==> config.mk <==
export PLATFORM = asap7
export DESIGN_NAME = edge_event_arbiter
export DESIGN_NICKNAME = d
export VERILOG_FILES = /design/src/rtl/edge_evt_pkg.sv /design/src/rtl/edge_detect_ch.sv /design/src/rtl/edge_event_arbiter.sv
export SDC_FILE = /design/constraint.sdc
export NUM_CORES = 1
export LEC_CHECK = 0
export BUFFER_PORTS_ARGS = -buffer_cell BUFx4_ASAP7_75t_R
export CAP_MARGIN = 0
export CORE_AREA = 1 1 7.8 8
export CORNER = TC
export CTS_BUF_LIST = BUFx16f_ASAP7_75t_R
export DETAILED_ROUTE_END_ITERATION = 10
export DIE_AREA = 0 0 8.8 9
export GPL_ROUTABILITY_DRIVEN = 0
export PLACE_DENSITY = 0.83
export REMOVE_ABC_BUFFERS = 1
export SLEW_MARGIN = 20
export SYNTH_ARGS = -nofsm -noshare
export SYNTH_HDL_FRONTEND = slang
export SYNTH_HIERARCHICAL = 1
export SYNTH_MINIMUM_KEEP_SIZE = 0
export SYNTH_SLANG_ARGS = --single-unit
==> constraint.sdc <==
# times in ps, capacitances in fF
create_clock -name sys_clk -period 570 [get_ports sys_clk]
set_input_delay 114 -clock sys_clk [delete_from_list [all_inputs] [get_ports sys_clk]]
set_output_delay 114 -clock sys_clk [all_outputs]
set_load 0.5 [all_outputs]
==> src/rtl/edge_evt_pkg.sv <==
// edge_evt_pkg: edge-mode encodings, arbiter state type and round-robin search helper
package edge_evt_pkg;

    localparam logic [1:0] EDGE_OFF  = 2'b00;
    localparam logic [1:0] EDGE_RISE = 2'b01;
    localparam logic [1:0] EDGE_FALL = 2'b10;
    localparam logic [1:0] EDGE_BOTH = 2'b11;

    typedef enum logic {IDLE, OFFER} arb_state_t;

    // First set bit of pend searching from last+1 upward, wrapping at n; returns last when none is set
    function automatic int rr_next(input logic [15:0] pend, input int last, input int n);
        int   sel;
        int   idx;
        logic found;
        sel   = last;
        found = 1'b0;
        for (int k = 1; k <= 16; k++) begin
            idx = (last + k) % n;
            if (k <= n && !found && pend[idx[3:0]]) begin
                sel   = idx;
                found = 1'b1;
            end
        end
        return sel;
    endfunction

endpackage

==> src/rtl/edge_detect_ch.sv <==
// edge_detect_ch: one channel's synchroniser, edge history and mode-qualified edge detect
module edge_detect_ch
    import edge_evt_pkg::*;
(
    input  logic       clk,
    input  logic       rst,
    input  logic       sig,
    input  logic       en,
    input  logic [1:0] sel,
    output logic       rise,
    output logic       fall,
    output logic       det
);
    logic s1, s2, s3;

    // Two-flop synchroniser plus history flop; edge pulses are registered so a
    // new level reaches the pending register three edges after its first sample
    always_ff @(posedge clk) begin
        if (rst) begin
            s1   <= 1'b0;
            s2   <= 1'b0;
            s3   <= 1'b0;
            rise <= 1'b0;
            fall <= 1'b0;
        end else begin
            s1   <= sig;
            s2   <= s1;
            s3   <= s2;
            rise <= s2 & ~s3;
            fall <= ~s2 & s3;
        end
    end

    assign det = en & (sel != EDGE_OFF) &
                 ((rise & (sel == EDGE_RISE || sel == EDGE_BOTH)) |
                  (fall & (sel == EDGE_FALL || sel == EDGE_BOTH)));

endmodule

==> src/rtl/edge_event_arbiter.sv <==
// edge_event_arbiter: latches per-channel edge events and serialises them round-robin onto one valid/ready port
module edge_event_arbiter
    import edge_evt_pkg::*;
#(
    parameter  int N_CH = 4,
    localparam int CH_W = $clog2(N_CH)
) (
    input  logic              sys_clk,
    input  logic              sys_rst,
    input  logic [N_CH-1:0]   sig_in,
    input  logic [N_CH-1:0]   ch_en,
    input  logic [2*N_CH-1:0] edge_sel,
    output logic              evt_valid,
    input  logic              evt_ready,
    output logic [CH_W-1:0]   evt_ch,
    output logic              evt_rise,
    output logic [N_CH-1:0]   ovf,
    input  logic [N_CH-1:0]   ovf_clr
);
    logic [N_CH-1:0] rise, fall, det, pending, pol, offered, done;
    logic [N_CH-1:0] pending_n, pol_n, ovf_n;
    logic [CH_W-1:0] last_grant, next_ch, ch_n;
    logic            rise_n, renew, renew_n;
    arb_state_t      state, state_n;

    for (genvar i = 0; i < N_CH; i++) begin : g_ch
        edge_detect_ch u_det (
            .clk  (sys_clk),
            .rst  (sys_rst),
            .sig  (sig_in[i]),
            .en   (ch_en[i]),
            .sel  (edge_sel[2*i+1:2*i]),
            .rise (rise[i]),
            .fall (fall[i]),
            .det  (det[i])
        );
    end

    assign evt_valid = state == OFFER;
    assign offered   = evt_valid ? (N_CH'(1) << evt_ch) : '0;
    assign done      = offered & {N_CH{evt_ready}};
    assign next_ch   = CH_W'(rr_next(16'(pending), int'(last_grant), N_CH));

    // A handshake retires the pending bit unless a newer edge arrived while offered (renew);
    // the offered channel keeps its pending state even if disabled mid-offer
    assign pending_n = det | (pending & ~(done & {N_CH{~renew}}) & (ch_en | offered));
    assign pol_n     = (det & rise & ~fall) | (~det & pol);
    assign ovf_n     = (det & (pending | offered) & ~done) | (ovf & ~ovf_clr);

    // Arbiter next state: pick the next pending channel in IDLE, hold the offer until ready
    always_comb begin
        state_n = state;
        ch_n    = evt_ch;
        rise_n  = evt_rise;
        renew_n = 1'b0;
        if (state == IDLE) begin
            if (|pending) begin
                state_n = OFFER;
                ch_n    = next_ch;
                rise_n  = pol[next_ch];
                renew_n = det[next_ch];
            end
        end else begin
            state_n = evt_ready ? IDLE : OFFER;
            renew_n = ~evt_ready & (renew | det[evt_ch]);
        end
    end

    // State, event bookkeeping and offered-event registers
    always_ff @(posedge sys_clk) begin
        if (sys_rst) begin
            state      <= IDLE;
            pending    <= '0;
            pol        <= '0;
            ovf        <= '0;
            evt_ch     <= '0;
            evt_rise   <= 1'b0;
            renew      <= 1'b0;
            last_grant <= CH_W'(N_CH - 1);
        end else begin
            state    <= state_n;
            pending  <= pending_n;
            pol      <= pol_n;
            ovf      <= ovf_n;
            evt_ch   <= ch_n;
            evt_rise <= rise_n;
            renew    <= renew_n;
            if (state == OFFER && evt_ready)
                last_grant <= evt_ch;
        end
    end

endmodule

==> results of run 1 <==
-- path summary, 6_finish.rpt --
kind / slack [ps] / cells after the start / endpoint / from
max: 257 / 2 / evt_ch[1] / evt_ch[1]$_SDFFE_PP0P_
min: 49 / 1 / g_ch[3].u_det/s2$_SDFF_PP0_ / g_ch[3].u_det/s1$_SDFF_PP0_
max reg2reg: 311 / 9 / renew$_SDFF_PP0_ / g_ch[1].u_det/fall$_SDFF_PP0_
min reg2reg: 49 / 1 / g_ch[3].u_det/s2$_SDFF_PP0_ / g_ch[3].u_det/s1$_SDFF_PP0_
-- sequential cells by signal, indices dropped and copies added, names as in the netlist, 2 cells and up --
name and cells:
pending 4, ovf 4, pol 4, last_grant 2, g_ch.u_det/rise 4, g_ch.u_det/fall 4, g_ch.u_det/s3 4, evt_ch 2
g_ch.u_det/s2 4, g_ch.u_det/s1 4
-- power breakdown --
group,switching [uW],leakage (uW),internal [uW],total [uW]
Combinational,6.67,0.0222,8.46,15.1
Clock,32.8,0.00315,73.1,106
Sequential,2.31,0.00861,84.3,86.7
-- through the flow --
step,utilization,hold slack (ps),instances,worst slack [ps],power (uW)
2_1_floorplan,-,47.69,205,267.4,96.06
3_3_place_gp,0.6733,49.27,285,243.0,103.5
3_5_place_dp,0.6733,49.38,285,240.9,103.6
4_1_cts,0.7171,49.35,292,257.9,208.4
5_1_grt,0.7171,50.39,292,250.7,211.0
6_report,0.7171,49.06,292,256.9,207.7
-- cells by family (layout without fill, tap and decap cells) --
family	count (synthesis)	after routing
and+or+nand+nor	76	76
AOI/OAI and AO/OA	50	50
buffers and inverters	47	77
DFF	39	39
-- critical path, cell delays in order, from the launching register on --
cell      delay [ps]
DFFHQNx1          86
INVx1             36
BUFx4             37
-- cell type report --
class                   count  area (um^2)  share of cell area
clock buffers               6        1.925             0.05890
repair buffers             30        3.062             0.09371
inverters                  40        2.056             0.06292
multi-input cells         126        12.73              0.3896
well taps                  50        1.458             0.04462
flip-flops and latches     39        11.37              0.3481
clock inverters             1      0.07290            0.002231
-- cell usage after synthesis --
library cell	number	area, um^2
DFFHQNx1	39	11.37
INVx1	30	1.312
AND2x2	18	1.575
NOR2x1	17	1.487
OA21x2	15	1.531
AND3x1	11	0.9623
AO21x1	11	0.9623
INVx3	9	0.6561
NAND2x1	9	0.7873
OA211x2	9	1.050
OR3x1	6	0.5249
AOI21x1	5	0.5832
AND2x4	4	0.5832
AO22x2	4	0.5832
NOR2x2	4	0.5832
AND4x1	3	0.3062
BUFx2	3	0.2187
OAI21x1	3	0.3499
BUFx3	2	0.1750
BUFx4f	2	0.2333
OR2x2	2	0.1750
OR4x1	2	0.2041
AO221x1	1	0.1458
AO22x1	1	0.1312
AOI221x1	1	0.2041
INVx4	1	0.08748
-- placed cells by master, fill, tap and decap left out, types with 5 or more instances in the layout --
cell       n
NAND2x1    9
BUFx4     30
BUFx16f    6
AO21x1    11
OA211x2    9
INVx1     30
INVx3     10
DFFHQNx1  39
OA21x2    15
NOR2x1    17
OR3x1      6
AND3x1    11
AOI21x1    5
AND2x2    18
-- per-layer routing --
metal	global-route usage	part of all wire
M2	0.1475	0.39
M6	0	0
M4	0.02708	0.077
M7	0	0
M5	0.02475	0.038
M3	0.1511	0.49
==> metrics, run 1 <==
status=finished clean; fin crit period=313.1 ps; Initial Utilization=0.5878; worst clock skew=2.350 ps; largest net degree at the start of global routing=23; Max-Slew Margin vs Limit=0.7137; drt pass-1 iters=2; Critical Path RT=456 ps; fin crit share=0.5494; number of routed nets with antenna violations=0; GRT Total Usage=0.07213; synthesized flop and latch total=39; Ys Warns=36; clock buffer depth=2; diode count=0; area added between synthesis and finish=21.99%; hold_buf cts=0; final hold violation count=0; num rows=25; Synth cell types=26; Routed wire per std cell=1.432 um; Worst Setup Start Kind=register; Post CTS Setup Buffer Count=0; Worst-path clk slew=11 ps; Crit Path Class=reg -> out; die area=79.20 um^2; first-pass GRT wire length=720 um; # fillers=227; DR vias=1728; Chip Height=9 um; Mapped Area=26.78 um^2; Tightest Pin Transition=91.62 ps; CORE AREA=45.56 um^2; clk root buf=BUFx16f; number of global-route vias before repair=1743; H-tree Lvls=2; Worst Path Max Fanout=10; power density cells=6356 mW/mm^2; DR DRC count=0; wire length on M3=205 um; share of cells above drive strength 1=0.4256; Syn Area/Cell=0.1263 um^2; CTS tree=done; placed inst area=30.68 um^2; post-route setup TNS=0 ps; Final Max Slew Viols=0; HP Class=reg -> reg; post-synthesis adder-cell area fraction=0; Final setup viols=0; Max Fclk=3.193 GHz; CP endpoint kind=output port; total CTS buffers=5; Worst-Skew Late Latency=40 ps; Max-cap violations=0; M2 wire length=163 um; simple-gate portion of the synthesized area=0.2684; XOR/XNOR Fraction of Synth Area=0; post-synthesis sequential area ratio=0.4246; clock sink total=39; Worst Path Arrival=199 ps; routed wire length=418 um; vias per cell=5.918; unrepaired setup endpoints after global routing=no; grt ovf=0; Die W=8.800 um; Boundary Pins=31; largest family of logic cells by synthesized area=simple AND/OR/NAND/NOR gates; Post-Synthesis Cells=212; Max rail drop VDD=1843 uV; complex-gate fraction of the synthesized area=0.2069; 1st-iter DRT viols=51; # resized after CTS=0; routed length on M4=32 um; Pleak=0.03395 uW; Final HPWL DP=321 um; Finished Cell Area=32.67 um^2; fin nets=265; PortBufs=30
(Power assumes the default switching activity.)
==> run 2: changes to the inputs <==
- ABC_AREA: default -> 1
- CORE_AREA: 1 1 7.8 8 -> 1 1 8.9 9.1
- DIE_AREA: 0 0 8.8 9 -> 0 0 9.9 10.1
- PLACE_DENSITY: 0.83 -> 0.75
- clock period: 570 -> 270 ps (I/O delays scaled with it)
==> run 2 against run 1 <==
The flow now finishes with violations (negative setup slack). Clock-buffer cell count down 1. Wire length increased by 25%. Combinational power grew to 3.5 times the previous value. Non-clock buffer count up 27. Critical path type is now reg -> reg. Largest cell class unchanged. Highest routed layer unchanged.
==> metrics, run 2 <==
status=finished, violations left; failing checks=negative setup slack; uppermost layer routed=M5; cell accounting for the most synthesized area=DFFHQNx1; unrepaired setup endpoints after global routing=yes; Post-Synthesis Cells=252; Syn Area/Cell=0.1231 um^2; number of global-route vias before repair=2174; Worst Path Max Fanout=6; share of cells above drive strength 1=0.4313; fin util=0.6485; total CTS buffers=5; num rows=29; Crit Path Class=reg -> reg; Chip Height=10.10 um; diode count=0; wire length on M3=262 um; Final Max Slew Viols=0; fin crit share=1.123; 1st-iter DRT viols=14; Worst R2R Start=last_grant[0]$_SDFFE_PP1P_; Max-cap violations=0; P_sw=103.2 uW; count leader, synth=INVx1; Worst Path Arrival=326 ps; Final HPWL DP=436.9 um; GRT Total Usage=0.07114; routed length on M4=51 um; H-tree Lvls=2; clock sink total=39; routed wire length=523 um; post-synthesis sequential area ratio=0.3665; Final setup viols=4; area fraction of the dominant cell type after synthesis=0.3665; Internal Pwr Total=334.4 uW; die area=99.99 um^2; first-pass GRT wire length=904 um; DR vias=2122; worst setup margin=-33.10 ps; Mapped Area=31.03 um^2; power density cells=11010 mW/mm^2; most common cell after layout, fill and taps aside=INVx1; Synth top cells by count=43 x INVx1, 39 x DFFHQNx1, 22 x NAND2x1; Ys Warns=36; PortBufs=30; Routed wire per std cell=1.410 um; Synth cell types=29; number of routed nets with antenna violations=0; clock buffer depth=2; Boundary Pins=31; grt ovf=0; most frequent cells in the layout=43 x INVx1, 39 x DFFHQNx1, 30 x BUFx4; Critical Path RT=293 ps; ys async rst share=0; CP endpoint kind=register; hold-critical path endpoint=g_ch[3].u_det/s1$_SDFF_PP0_; Initial Utilization=0.5061; final hold violation count=0; CORE AREA=61.31 um^2; clk root buf=BUFx16f; Max rail drop VDD=3645 uV; CTS tree=done; Max-Slew Margin vs Limit=0.7041; setup slack, reg-to-reg=-33 ps; Net Sw Frac=0.2359; top post-synthesis cells by area=DFFHQNx1 37%, AOI21x1 7.9%, NAND2x1 6.2%; synthesized flop and latch total=39; HP Class=in -> reg; Max Fclk=3.299 GHz; Placed Cells=360; # fillers=328; Synth Flop Type=DFFHQNx1; Die W=9.900 um; Hold Worst Slack=42.20 ps; fin crit period=303.1 ps; Worst Reg-to-Reg Cells=10; Tightest Pin Transition=94.69 ps; Worst Setup Start Kind=register; fin nets=335; Reg-to-Reg End=evt_rise$_SDFFE_PP0P_; Final Non-Filler Cells=371; vias per cell=5.720; worst clock skew=2.819 ps; Worst-Skew Late Latency=40 ps; combinational share of power=0.122; power share of the sequential group=0.415; Pleak=0.04230 uW; M2 wire length=195 um; pre-CTS setup slack=-35.57 ps; drt pass-1 iters=3; startpoint of the worst hold path=sig_in[3]; clock network fraction of total power=0.463; hold path depth=2; area added between synthesis and finish=28.15%; DR DRC count=0; largest net degree at the start of global routing=21; Worst-path clk slew=11 ps
## run 2: changes by cell type in the layout (fill, tap and decap cells not counted), sizes merged, moves of 6 or more
cell	change
AND2	-8
AOI21	+16
BUF	+26
INV	+24
NAND2	+20
NOR2	+6
OA21	-10
## run 2: worst max path at each step
| stage | slack (ps) | start | cells after the start | endpoint |
|---|---|---|---|---|
| after floorplan | -83 | last_grant[0]$_SDFFE_PP1P_ | 12 | evt_rise$_SDFFE_PP0P_ |
| after global placement | -30 | last_grant[0]$_SDFFE_PP1P_ | 10 | renew$_SDFF_PP0_ |
| after detailed placement | -36 | last_grant[0]$_SDFFE_PP1P_ | 10 | renew$_SDFF_PP0_ |
| after CTS | -30 | last_grant[0]$_SDFFE_PP1P_ | 11 | evt_rise$_SDFFE_PP0P_ |
| after global routing | -44 | last_grant[0]$_SDFFE_PP1P_ | 11 | evt_rise$_SDFFE_PP0P_ |
| final | -33 | last_grant[0]$_SDFFE_PP1P_ | 10 | evt_rise$_SDFFE_PP0P_ |
## run 2: routing by layer
layer  GRT usage  up-vias
M7             0        -
M1             -      904
M6             0        0
M5       0.01898        0
M3        0.1516      100
M4       0.03325       19
M2        0.1416     1099
## run 2: power by group through the flow
stage | registers (uW) | clock network (uW) | logic [uW]
floorplan | 187 | 0 | 29.6
global placement | 186 | 0 | 51.5
detailed placement | 186 | 0 | 51.7
CTS | 182 | 203 | 53.5
global route | 182 | 209 | 55.6
finish | 182 | 203 | 53.2
## run 2: kinds of logic (layout without fill, tap and decap cells)
group,Yosys count,after routing,synth area share
compound gates,54,54,0.2007
xor+xnor,1,1,0.005169
buf+inv,66,127,0.1123
flops,39,39,0.3665
simple gates,92,92,0.3153
## run 2: layout make-up
| cell class | instances | area [um^2] | share of cell area |
|---|---|---|---|
| clock buffer | 5 | 1.604 | 0.04034 |
| tap | 58 | 1.691 | 0.04254 |
| multi-input combinational | 147 | 16.36 | 0.4114 |
| timing repair buffer | 57 | 5.540 | 0.1393 |
| clock inverter | 3 | 0.1895 | 0.004767 |
| sequential | 39 | 11.37 | 0.2860 |
| inverter | 62 | 3.003 | 0.07554 |
## run 2: timing repair
item / CTS / global route
hold buffers: 0 / 0
cloned: 0 / 0
endpoints found under the setup margin: 4 / 4
hold endpoints to repair: 0 / 0
resized for setup: 2 / 0
setup buffers: 3 / 0
pin swaps: 9 / 2
## run 2: critical path, stage by stage (launching register included)
cell and delay, ps:
DFFHQNx1 66, BUFx6f 31, XOR2x2 42, INVx2 14, NOR2x2 16, NOR2x2 20, BUFx3 24, AOI21x1 22
NAND2x1 13, AO21x1 25, AOI21x1 11
## run 2: metrics by stage
stage                     power (uW)  TNS, ps  area, um^2
after detailed placement       237.5   -98.27       37.51
final                          437.6   -102.9       39.76
after global routing           446.3   -144.6       39.76
after global placement         237.2   -81.29       37.51
after CTS                      438.5   -90.55       39.76
after floorplan                216.3   -285.0       30.55
==> run 3: changes to the inputs <==
- PLACE_DENSITY: 0.75 -> 0.74
==> run 3 against run 2 <==
The flow still finishes with violations (negative setup slack). Via count down 0.71%. Clock skew decreased by 0.76 ps. Non-clock buffer count unchanged. Sequential cell count is the same. Sequential share of layout area shrank 0.49 points. Cell area increased by 1.8%. Global-route usage grew 0.056 points. Clock-buffer cell count rose by 2. Worst setup slack better by 5.1 ps. Sequential power barely moved. First-iteration DRC count increased to 3.4 times the previous value. Critical path type unchanged.
==> metrics, run 3 (synthesis gave the netlist of run 2 again) <==
status=finished, violations left; failing checks=negative setup slack; Final Max Slew Viols=0; Max rail drop VDD=4397 uV; Tightest Pin Transition=97.67 ps; Final setup viols=3; area added between synthesis and finish=30.41%; Boundary Pins=31; grt ovf=0; routed wire length=541 um; Worst Reg-to-Reg Cells=11; first-pass GRT wire length=911 um; total CTS buffers=5; fin crit period=298.0 ps; Reg-to-Reg End=evt_rise$_SDFFE_PP0P_; fin crit share=1.104; Worst-Skew Late Latency=40 ps; final hold violation count=0; delay-heaviest family, CP=simple AND/OR/NAND/NOR gates; clock buffer depth=2; diode count=0; CP max stage cell=DFFHQNx1; Max stage delay on crit path=65 ps; setup slack, reg-to-reg=-28 ps; most frequent cells in the layout=43 x INVx1, 39 x DFFHQNx1, 30 x BUFx4; fin nets=335; largest net degree at the start of global routing=21; Die W=9.900 um; worst path bufs/invs=2; die area=99.99 um^2; DR vias=2107; vias per cell=5.679; hold_buf cts=0; DR DRC count=0; Worst Path Arrival=331 ps; number of global-route vias before repair=2139; Chip Height=10.10 um; Initial Utilization=0.5061; Worst Path Max Fanout=4; 1st-iter DRT viols=47; worst path cell trace=BUFx3 -> XOR2x2 -> INVx2 -> NOR2x2 -> NOR2x2 -> AOI21x1 -> NOR2x2 -> NAND2x1 -> NAND2x1 -> AOI21x1 -> AOI21x1; power density cells=12230 mW/mm^2; share of cells above drive strength 1=0.4377; worst clock skew=2.064 ps; hold path depth=2; Max-Slew Margin vs Limit=0.6948; Max Fclk=3.356 GHz; startpoint of the worst hold path=sig_in[1]; Placed Cells=359; CP endpoint kind=register; CTS tree=done; H-tree Lvls=2; drt pass-1 iters=4; Routed wire per std cell=1.458 um; Worst Setup SP=last_grant[0]$_SDFFE_PP1P_; Final Non-Filler Cells=371; PortBufs=30; Pleak=0.04331 uW; unrepaired setup endpoints after global routing=yes; clk root buf=BUFx16f; Worst-path clk slew=11 ps; Crit Path Class=reg -> reg; number of routed nets with antenna violations=0; worst setup margin=-27.97 ps; clock sink total=39; hold-critical path endpoint=g_ch[1].u_det/s1$_SDFF_PP0_; Final HPWL DP=438.3 um; most common cell after layout, fill and taps aside=INVx1; Worst R2R Start=last_grant[0]$_SDFFE_PP1P_; Worst Setup Start Kind=register; HP Class=in -> reg; total power=494.8 uW; GRT Total Usage=0.07170; Critical Path RT=303 ps; num rows=29; CORE AREA=61.31 um^2; Max-cap violations=0
-- run 3: worst max path at each step --
stage | end | slack, ps | cells after the start
4_1_cts | evt_rise$_SDFFE_PP0P_ | -28 | 12
6_report | evt_rise$_SDFFE_PP0P_ | -28 | 11
2_1_floorplan | evt_rise$_SDFFE_PP0P_ | -83 | 12
3_3_place_gp | renew$_SDFF_PP0_ | -31 | 10
3_5_place_dp | evt_rise$_SDFFE_PP0P_ | -33 | 12
5_1_grt | evt_rise$_SDFFE_PP0P_ | -39 | 12
-- run 3: repair_timing --
| action | in CTS | in global routing |
|---|---|---|
| gates resized for setup | 2 | 4 |
| endpoints found under the setup margin | 4 | 4 |
| pin swaps | 2 | 14 |
| setup buffers | 2 | 3 |
-- run 3: report_power, final --
group          internal, uW  switching (uW)
Clock                   181            78.8
Combinational          24.6            28.7
Sequential              178            3.36
-- run 3: final cells by class --
cell class / count / area (um^2)
well taps: 58 / 1.691
repair buffers: 57 / 5.482
fillers: 319 / 20.85
clock buffers: 7 / 2.245
multi-input cells: 147 / 16.55
inverters: 62 / 3.003
clock inverters: 1 / 0.1166
flip-flops and latches: 39 / 11.37
-- run 3: metrics by stage --
| stage | TNS (ps) | utilization | hold WS, ps | setup WS [ps] | instance area, um^2 |
|---|---|---|---|---|---|
| final | -68.20 | 0.6599 | 42.53 | -27.97 | 40.46 |
| after global routing | -109.7 | 0.6599 | 40.67 | -38.84 | 40.46 |
| after CTS | -64.12 | 0.6526 | 41.96 | -27.78 | 40.01 |
| after detailed placement | -96.62 | 0.6086 | 50.15 | -32.84 | 37.31 |
| after global placement | -87.40 | 0.6086 | 49.27 | -30.57 | 37.31 |
| after floorplan | -285.0 | - | 47.69 | -82.64 | 30.55 |
-- run 3: routing by layer --
layer	wire length, um	global-route usage	vias up
M7	0	0	-
M6	0	0	0
M5	16	0.02200	0
M4	38	0.02676	20
M3	280	0.1548	79
M2	206	0.1440	1106
M1	-	-	902
